File: src/rtl/adc_scan_sequencer_if.sv
// adc_scan_sequencer_if: requester-side bus and ADC serial pins of the scan sequencer
interface adc_scan_sequencer_if #(parameter int N_REQ = 4);
  logic [N_REQ-1:0] req;
  logic [3*N_REQ-1:0] chan;
  logic [N_REQ-1:0] sgl;
  logic [N_REQ-1:0] grant;
  logic [N_REQ-1:0] done;
  logic [9:0] result;
  logic busy;
  logic AD_CLK;
  logic CS;
  logic DIN;
  logic DOUT;
  modport master(input req, chan, sgl, DOUT, output grant, done, result, busy, AD_CLK, CS, DIN);
  modport slave(output req, chan, sgl, DOUT, input grant, done, result, busy, AD_CLK, CS, DIN);
endinterface

File: src/rtl/adc_scan_sequencer.sv
// adc_scan_sequencer: round-robin arbiter and SPI command/readback engine for a shared 8-channel 10-bit ADC
module adc_scan_sequencer #(
  parameter int CLK_DIV = 1350,
  parameter int N_REQ = 4,
  parameter int CS_IDLE = 2
) (
  input logic clk,
  input logic rst_n,
  adc_scan_sequencer_if.master bus
);
  localparam int HW = $clog2(CLK_DIV);
  localparam int IDLE_CLK = CS_IDLE * 2 * CLK_DIV;
  localparam int IW = (IDLE_CLK > 2) ? $clog2(IDLE_CLK) : 1;
  typedef enum logic [1:0] {S_IDLE, S_CONV, S_CSHI} state_t;
  state_t r_state;
  logic [2:0] r_ptr;
  logic [HW-1:0] r_hcnt;
  logic [IW-1:0] r_icnt;
  logic [4:0] r_k;
  logic [2:0] r_chan;
  logic r_sgl;
  logic [9:0] r_shift;
  logic [N_REQ-1:0] r_grant;
  logic [N_REQ-1:0] r_done;
  logic [9:0] r_result;
  logic r_busy;
  logic r_ad_clk;
  logic r_cs;
  logic r_din;
  logic w_found;
  logic [2:0] w_sel;
  logic [3:0] w_idx;
  logic [2:0] w_nptr;
  logic w_din_next;
  assign bus.grant = r_grant;
  assign bus.done = r_done;
  assign bus.result = r_result;
  assign bus.busy = r_busy;
  assign bus.AD_CLK = r_ad_clk;
  assign bus.CS = r_cs;
  assign bus.DIN = r_din;
  assign w_nptr = (w_sel == 3'(N_REQ - 1)) ? 3'd0 : w_sel + 3'd1;
  assign w_din_next = (r_k == 5'd1) ? r_sgl :
                      (r_k == 5'd2) ? r_chan[2] :
                      (r_k == 5'd3) ? r_chan[1] :
                      (r_k == 5'd4) ? r_chan[0] : 1'b0;
  // first requesting index at or after ptr, scanning backwards so the nearest one wins
  always_comb begin
    w_found = 1'b0;
    w_sel = 3'd0;
    w_idx = 4'd0;
    for (int j = N_REQ - 1; j >= 0; j--) begin
      w_idx = {1'b0, r_ptr} + 4'(j);
      w_idx = (w_idx >= 4'(N_REQ)) ? w_idx - 4'(N_REQ) : w_idx;
      if (1'(bus.req >> w_idx)) begin
        w_found = 1'b1;
        w_sel = w_idx[2:0];
      end
    end
  end
  // sequencer FSM: arbitrate, clock out the command, shift in the result, hold CS high
  always_ff @(posedge clk or negedge rst_n) begin
    if (!rst_n) begin
      r_state <= S_IDLE;
      r_ptr <= 3'd0;
      r_hcnt <= '0;
      r_icnt <= '0;
      r_k <= 5'd0;
      r_chan <= 3'd0;
      r_sgl <= 1'b0;
      r_shift <= 10'd0;
      r_grant <= '0;
      r_done <= '0;
      r_result <= 10'd0;
      r_busy <= 1'b0;
      r_ad_clk <= 1'b0;
      r_cs <= 1'b1;
      r_din <= 1'b0;
    end else begin
      r_done <= '0;
      case (r_state)
        S_IDLE: if (w_found) begin
          r_state <= S_CONV;
          r_grant <= N_REQ'(1) << w_sel;
          r_busy <= 1'b1;
          r_cs <= 1'b0;
          r_din <= 1'b1;
          r_chan <= 3'(bus.chan >> ({2'b0, w_sel} * 5'd3));
          r_sgl <= 1'(bus.sgl >> w_sel);
          r_ptr <= w_nptr;
          r_hcnt <= '0;
          r_k <= 5'd0;
          r_ad_clk <= 1'b0;
        end
        S_CONV: if (r_hcnt == HW'(CLK_DIV - 1)) begin
          r_hcnt <= '0;
          if (!r_ad_clk && r_k == 5'd17) begin
            r_cs <= 1'b1;
            r_din <= 1'b0;
            r_result <= r_shift;
            r_done <= r_grant;
            r_grant <= '0;
            r_icnt <= '0;
            r_state <= S_CSHI;
          end else if (!r_ad_clk) begin
            r_ad_clk <= 1'b1;
            r_k <= r_k + 5'd1;
            if (r_k >= 5'd7) r_shift <= {r_shift[8:0], bus.DOUT};
          end else begin
            r_ad_clk <= 1'b0;
            r_din <= w_din_next;
          end
        end else begin
          r_hcnt <= r_hcnt + 1'b1;
        end
        S_CSHI: if (r_icnt == IW'(IDLE_CLK - 1)) begin
          r_busy <= 1'b0;
          r_state <= S_IDLE;
        end else begin
          r_icnt <= r_icnt + 1'b1;
        end
        default: begin
          r_state <= S_IDLE;
          r_grant <= '0;
          r_done <= '0;
          r_result <= 10'd0;
          r_busy <= 1'b0;
          r_ad_clk <= 1'b0;
          r_cs <= 1'b1;
          r_din <= 1'b0;
        end
      endcase
    end
  end
endmodule

File: src/flat_wrapper.sv
// flat-port wrapper written by rule: the top's interface ports become plain ports
module adc_scan_sequencer_flat 
#(
  parameter int CLK_DIV = 1350,
  parameter int N_REQ = 4,
  parameter int CS_IDLE = 2
)
  (clk, rst_n, bus_req, bus_chan, bus_sgl, bus_DOUT, bus_grant, bus_done, bus_result, bus_busy, bus_AD_CLK, bus_CS, bus_DIN);
  adc_scan_sequencer_if #(.N_REQ(N_REQ)) bus_i ();
  input logic clk;
  input logic rst_n;
  input wire logic [$bits(bus_i.req)-1:0] bus_req;
  input wire logic [$bits(bus_i.chan)-1:0] bus_chan;
  input wire logic [$bits(bus_i.sgl)-1:0] bus_sgl;
  input wire logic [$bits(bus_i.DOUT)-1:0] bus_DOUT;
  output wire logic [$bits(bus_i.grant)-1:0] bus_grant;
  output wire logic [$bits(bus_i.done)-1:0] bus_done;
  output wire logic [$bits(bus_i.result)-1:0] bus_result;
  output wire logic [$bits(bus_i.busy)-1:0] bus_busy;
  output wire logic [$bits(bus_i.AD_CLK)-1:0] bus_AD_CLK;
  output wire logic [$bits(bus_i.CS)-1:0] bus_CS;
  output wire logic [$bits(bus_i.DIN)-1:0] bus_DIN;
  assign bus_i.req = bus_req;
  assign bus_i.chan = bus_chan;
  assign bus_i.sgl = bus_sgl;
  assign bus_i.DOUT = bus_DOUT;
  assign bus_grant = bus_i.grant;
  assign bus_done = bus_i.done;
  assign bus_result = bus_i.result;
  assign bus_busy = bus_i.busy;
  assign bus_AD_CLK = bus_i.AD_CLK;
  assign bus_CS = bus_i.CS;
  assign bus_DIN = bus_i.DIN;
  adc_scan_sequencer #(.CLK_DIV(CLK_DIV), .N_REQ(N_REQ), .CS_IDLE(CS_IDLE)) u_core (.clk(clk), .rst_n(rst_n), .bus(bus_i));
endmodule
File: config.mk
export PLATFORM = asap7
export DESIGN_NAME = adc_scan_sequencer_flat
export DESIGN_NICKNAME = d
export VERILOG_FILES = /design/src/rtl/adc_scan_sequencer_if.sv /design/src/rtl/adc_scan_sequencer.sv /design/src/flat_wrapper.sv
export SDC_FILE = /design/constraint.sdc
export NUM_CORES = 1
export LEC_CHECK = 0
export ABC_AREA = 1
export BUFFER_PORTS_ARGS = -buffer_cell BUFx2_ASAP7_75t_R
export CAP_MARGIN = 20
export CORE_UTILIZATION = 50
export CORNER = WC
export DETAILED_ROUTE_END_ITERATION = 12
export GPL_ROUTABILITY_DRIVEN = 0
export PLACE_DENSITY_LB_ADDON = 0.2
export REMOVE_ABC_BUFFERS = 1
export SLEW_MARGIN = 5
export SYNTH_ARGS = -nofsm -noshare
export SYNTH_HDL_FRONTEND = slang
export SYNTH_SLANG_ARGS = --single-unit
File: constraint.sdc
# times in ps, capacitances in fF
create_clock -name clk -period 945 [get_ports clk]
set_input_delay 94.5 -clock clk [delete_from_list [all_inputs] [get_ports clk]]
set_output_delay 94.5 -clock clk [all_outputs]
set_load 2 [all_outputs]
==> reports/qor.csv, run 1 <==
metric,value,unit
yosysWarnings,1,
synth_top_area_share,40.9,%
dr_wl_m4,88,microns
drc,0,
crit_end,u_core.r_chan[1]$_DFFE_PN0P_,
grt_pass1_wl,1860,microns
postSynthCellCount,483,
wl_m3,540,microns
synth_cell_types,38,
leakagePower,798,nW
clk_pin_slew,39,ps
worstSetupPathType,reg -> reg,
wire_per_inst,1.59,microns
ys_seq_elements,69,
fmax,1450,MHz
port_buffers,44,
outcome,finished clean,
antennaDiodeCount,0,
finalHoldViolations,0,
die_w,13.3,microns
wl_m2,427,microns
core,125,sq um
insertion_delay,95,ps
cts_resized,0,
die_y,13.3,microns
path_buf_inv,2,
fin_nets,618,
placed_cells_incl_taps,666,
clkSinkCount,69,
tightestPinTransition,233,ps
hpwlAfterDp,827,microns
ir_drop,1.70,mV
layout_setup_ws,256,ps
grt_overflow_total,0,
vias,4195,
clock_skew,6.94,ps
crit_path_start,u_core.r_ptr[0]$_DFFE_PN0P_,
cp.depth,9,
fillers,680,
fin_cells,682,
final_layout_size_suffix_gt1_share,23.8,%
cp-start-kind,flop,
cts_hold_buf,0,
netlist_area,64.0,sq um
cts-root-buf,BUFx4,
worstPathMaxFanout,12,
worst-endpoint-required,1011,ps
r2r-start,u_core.r_ptr[0]$_DFFE_PN0P_,
synth_top_area_cell,DFFASRHQNx1,
slew_violations,0,
htreeDepth,3,
wirelength,1090,microns
ff2ff_setup_slack,256,ps
fin_crit_sh,72.9,%
first_iter_violations,69,
crit_path_max_incr_delay,168,ps
min_path_type,in -> async,
dpl_cell_area,71.3,sq um
slew_headroom,27.2,%
cts_inserted_buffers,9,
boundaryPins,45,
grt_pass1_vias,4052,
die_area,177,sq um
rsz0062_at_grt,false,
seq_area_frac_synth,40.9,%
start_util,51.2,%
preCtsSetupSlack,261,ps
final.min_clock_period,689,ps
first_pass_iters,3,
synth_area_leaders,"DFFASRHQNx1 41%, NAND2x1 8.5%, INVx1 6.1%",
tns,0,ps
cts_buffer_depth,2,
fin_area,73.3,sq um
slowest_stage,DFFASRHQNx1,
setup_viol,0,
cts_setup_buffers,0,
end_kind,flop,
power.density,1420,mW/mm^2
p_total,104,uW
drtAntennaViolNets,0,
rr_worst_depth,9,
via_per_inst,6.15,
r2r-end,u_core.r_chan[1]$_DFFE_PN0P_,
grt_start_max_net_pins,37,
area_growth,14.6,%
rows,41,
grt_usage,8.04,%
timing.max_cap.violations,0,
cts_tree,built,
crit_chain,BUFx2 -> NOR2x2 -> AOI22x1 -> NAND2x2 -> OR4x2 -> NAND2x1 -> INVx1 -> OA21x2 -> AOI21x1,
synth_area_per_cell,0.132,sq um
cp_top_family,simple AND/OR/NAND/NOR gates,
cp.arrival,754,ps
## how the worst min path moves through the flow
stage / start / endpoint / depth (start not counted) / slack, ps
6_report: rst_n / u_core.bus.result[4]$_DFFE_PN0P_ / 1 / 15
4_1_cts: rst_n / u_core.bus.result[5]$_DFFE_PN0P_ / 1 / 16
3_3_place_gp: u_core.r_hcnt[8]$_DFFE_PN0P_ / u_core.r_hcnt[8]$_DFFE_PN0P_ / 1 / 81
3_5_place_dp: u_core.r_hcnt[8]$_DFFE_PN0P_ / u_core.r_hcnt[8]$_DFFE_PN0P_ / 1 / 83
2_1_floorplan: rst_n / u_core.bus.CS$_DFFE_PN1P_ / 0 / 52
5_1_grt: rst_n / u_core.bus.result[4]$_DFFE_PN0P_ / 1 / 11
## worst reg2reg max path: stages, from the launching register on
cell	delay, ps
DFFASRHQNx1	168
BUFx2	87
NOR2x2	32
AOI22x1	44
NAND2x2	32
OR4x2	83
NAND2x1	86
INVx1	67
OA21x2	46
AOI21x1	17
## metal layers
layer  track usage (%)  vias up  share of wire [%]
M7                   0        -                  0
M2                18.3     2299                 39
M6                   0        0                  0
M3                15.9      181                 50
M1                   -     1682                  -
M5                2.50        0                2.7
M4                2.93       33                8.1
## per-stage QoR
stage	util, %	hold slack, ps
3_3_place_gp	57.1	81.3
3_5_place_dp	57.1	83.2
6_report	58.7	15.4
4_1_cts	58.7	16.4
5_1_grt	58.7	10.7
2_1_floorplan	-	51.7
## cell usage in the layout (no fill, tap or decap), drive strengths merged
master     count
AND3          18
OR4            2
OR2            1
AND2          21
NAND3          6
AND5           2
AO32           4
OR3           10
CKINVDC        1
AO22           1
OAI22         14
OA21          18
XOR2           7
AO21          19
AOI21         19
AOI22          1
INV          103
OA211          2
OAI21         32
BUF           58
TIEHI         69
NAND2         68
XNOR2          2
NOR3           5
NOR2          45
AND4           3
DFFASRHQN     69
## flip-flops by register name (all words and copies together), names as in the netlist, 3 cells and up
name,cells
u_core.r_chan,3
u_core.bus.result,10
u_core.r_shift,10
u_core.r_icnt,13
u_core.r_k,5
u_core.bus.done,4
u_core.r_hcnt,11
u_core.bus.grant,4
## cells by family after synthesis
family | after synthesis | share of synthesized area (%)
and+or+nand+nor | 181 | 27.8
buffers and inverters | 113 | 9.46
AOI/OAI and AO/OA | 110 | 19.5
DFF | 69 | 40.9
xor gates and xnor gates | 9 | 2.28
other | 1 | 0.0684
## synthesized netlist by cell type, drive strengths merged
master and n:
INV 98, DFFASRHQN 69, NAND2 68, NOR2 45, OAI21 32, AND2 21
AO21 19, AOI21 19, AND3 18, OA21 18, BUF 15, OAI22 14
OR3 10, XOR2 7, NAND3 6, NOR3 5, AO32 4, AND4 3
AND5 2, OA211 2, OR4 2, XNOR2 2, AO22 1, AOI22 1
OR2 1, TIEHI 1
## report_power, final
group          internal, mW  total [mW]  leakage, nW  switching (mW)
clock                0.0205      0.0493         30.7          0.0287
combinational       0.00372      0.0123          623         0.00797
sequential           0.0421      0.0426          145        0.000370
total                0.0663       0.104          798          0.0370
## layout make-up
cell class,instances,area [sq um],area share (%)
multi-input combinational,300,31.7,43.3
clock inverter,6,0.875,1.19
clock buffer,10,1.12,1.53
tap,82,2.39,3.26
sequential,69,26.2,35.7
tie,69,3.02,4.12
inverter,98,4.49,6.13
timing repair buffer,48,3.51,4.79
Note: power is estimated with default switching activity, not from simulation.
==> run 2: changes to the inputs <==
==> constraint.sdc (replaced) <==
# times in ps, capacitances in fF
create_clock -name clk -period 600 [get_ports clk]
set_input_delay 60 -clock clk [delete_from_list [all_inputs] [get_ports clk]]
set_output_delay 60 -clock clk [all_outputs]
set_load 2 [all_outputs]
==> run 2 against run 1 <==
  * Maximum frequency increased by 20%
  * Global-route usage down 0.094 points
  * Highest routed layer unchanged
  * Largest power group unchanged
  * Cell count increased by 1.5%
==> reports/qor.csv, run 2 (synthesis results as in run 1) <==
metric,value,unit,change
end_kind,flop,,unchanged
fmax,1740,MHz,was 1450 MHz
crit_end,u_core.r_hcnt[3]$_DFFE_PN0P_,,was u_core.r_chan[1]$_DFFE_PN0P_
post-route-util,59.2,%,was 58.7%
clk_pin_slew,39,ps,about the same
worstPathMaxFanout,10,,was 12
worst_path_most_repeated_cell,NOR2x2,,
via_per_inst,6.15,,about the same
setup_viol,0,,unchanged
crit_path_max_incr_delay,144,ps,was 168 ps
area_growth,15.6,%,was 14.6%
cp-start-kind,flop,,unchanged
grt_overflow_total,0,,unchanged
core,125,sq um,unchanged
reg.largest.list,"u_core.r_icnt: 13 flops, u_core.r_hcnt: 11 flops",,unchanged
fin_crit_sh,95.7,%,was 72.9%
die_y,13.3,microns,unchanged
die_w,13.3,microns,unchanged
layout_common_cells,"89 x INVx1, 69 x DFFASRHQNx1, 69 x TIEHIx1",,unchanged
slew_headroom,18.8,%,was 27.2%
grtUsagem3,15.5,%,was 15.9%
cts_buffer_depth,2,,unchanged
worstSetupPathType,reg -> reg,,unchanged
placed_cells_incl_taps,675,,was 666
final.min_clock_period,574,ps,was 689 ps
final_layout_size_suffix_gt1_share,25.1,%,was 23.8%
slew_violations,0,,unchanged
clkSinkCount,69,,unchanged
mostFrequentLayoutCell,INVx1,,unchanged
fin_area,73.9,sq um,was 73.3 sq um
r2r-end,u_core.r_hcnt[3]$_DFFE_PN0P_,,was u_core.r_chan[1]$_DFFE_PN0P_
vias,4259,,"was 4,195"
dpl_cell_area,72.0,sq um,was 71.3 sq um
grt_util_m2,18.4,%,was 18.3%
antennaDiodeCount,0,,unchanged
boundaryPins,45,,unchanged
ff2ff_setup_slack,26,ps,was 256 ps
cts_tree,built,,unchanged
layout_setup_ws,25.6,ps,was 256 ps
insertion_delay,95,ps,about the same
crit_chain,INVx4 -> NOR2x2 -> AOI22x1 -> NAND2x2 -> OR4x2 -> NOR2x2 -> NOR2x2 -> INVx4 -> AO21x2,,was BUFx2 -> NOR2x2 -> AOI22x1 -> NAND2x2 -> OR4x2 -> NAND2x1 -> INVx1 -> OA21x2 -> AOI21x1
crit_path_start,u_core.r_ptr[1]$_DFFE_PN0P_,,was u_core.r_ptr[0]$_DFFE_PN0P_
drc,0,,unchanged
hold-worst-slack,3.01,ps,was 15.4 ps
port_buffers,44,,unchanged
fin_nets,628,,was 618
worst-endpoint-required,666,ps,was 1011 ps
timing.max_cap.violations,0,,unchanged
top_usage_layer,M2,,unchanged
p_total,158,uW,was 104 uW
wire_per_inst,1.56,microns,was 1.59 microns
r2r-start,u_core.r_ptr[1]$_DFFE_PN0P_,,was u_core.r_ptr[0]$_DFFE_PN0P_
rows,41,,unchanged
tns,0,ps,unchanged
start_util,51.2,%,unchanged
hpwlAfterDp,832,microns,was 827 microns
ir_drop,1.82,mV,was 1.70 mV
power.density,2140,mW/mm^2,was 1420 mW/mm^2
outcome,finished clean,,unchanged
rsz0062_at_grt,false,,unchanged
die_area,177,sq um,unchanged
m4_usage,2.55,%,was 2.93%
grt_usage,7.95,%,was 8.04%
finalHoldViolations,0,,unchanged
preCtsSetupSlack,29.4,ps,was 261 ps
tightestPinTransition,260,ps,was 233 ps
clock_skew,7.70,ps,was 6.94 ps
rr_worst_depth,9,,unchanged
grt_start_max_net_pins,55,,was 37
cts_setup_buffers,0,,unchanged
htreeDepth,3,,unchanged
largest_register_ffs,13,,unchanged
cts-root-buf,BUFx4,,unchanged
first_iter_violations,58,,was 69
drtAntennaViolNets,0,,unchanged
slowest_stage,DFFASRHQNx1,,unchanged
grt_pass1_wl,1840,microns,was 1860 microns
leakagePower,814,nW,was 798 nW
min_path_type,in -> async,,unchanged
wirelength,1080,microns,was 1090 microns
cts_inserted_buffers,9,,unchanged
cp.arrival,641,ps,was 754 ps
fin_cells,692,,was 682
grt_pass1_vias,4072,,"was 4,052"
top_register,u_core.r_icnt,,unchanged
first_pass_iters,3,,unchanged
==> run 2: cell count changes in the layout (fill, tap and decap cells not counted) <==
cell / previous run / this run
INVx3: 1 / 2
BUFx10: 1 / 0
BUFx5: 0 / 1
CKINVDCx6p67: 1 / 0
BUFx3: 1 / 3
CKINVDCx5p33: 0 / 1
BUFx2: 47 / 54
==> run 2: area by class of cell <==
cell class                 instances  area, sq um
timing repair buffer              58         4.32
sequential                        69         26.2
tap                               82         2.39
clock inverter                     7        0.919
clock buffer                       9        0.919
multi-input combinational        300         31.7
fill                             701         51.0
tie                               69         3.02
inverter                          98         4.49
==> run 2: where the power goes <==
part	internal [mW]	switching (mW)
clock network	0.0272	0.0446
registers	0.0663	0.000484
logic	0.00608	0.0126
total	0.0995	0.0577
==> run 2: worst min path at each step <==
stage / depth (start not counted) / end / slack [ps]
floorplan: 0 / u_core.bus.CS$_DFFE_PN1P_ / 17
global placement: 1 / u_core.r_hcnt[8]$_DFFE_PN0P_ / 81
detailed placement: 1 / u_core.r_hcnt[8]$_DFFE_PN0P_ / 82
CTS: 4 / u_core.r_shift[0]$_DFFE_PN0P_ / 2
global route: 4 / u_core.r_shift[0]$_DFFE_PN0P_ / 1
finish: 1 / u_core.bus.result[3]$_DFFE_PN0P_ / 3
==> run 2: worst max-delay path: cells and delay by family (launching register included) <==
family          cells  cell delay (ps)
compound gates      2               77
buf+inv             2               74
simple gates        5              247
flops               1              144
==> run 2: per-layer routing <==
metal,up-vias,routed length (microns),part of all wire (%)
M3,177,527,49
M6,0,0,0
M1,1703,-,-
M4,28,90,8.3
M5,0,30,2.8
M7,-,0,0
M2,2351,430,40
==> run 2: what timing repair did <==
action,in CTS,in global routing
hold buffers,1,0
endpoints found under the hold margin,1,0
gates resized for setup,0,0
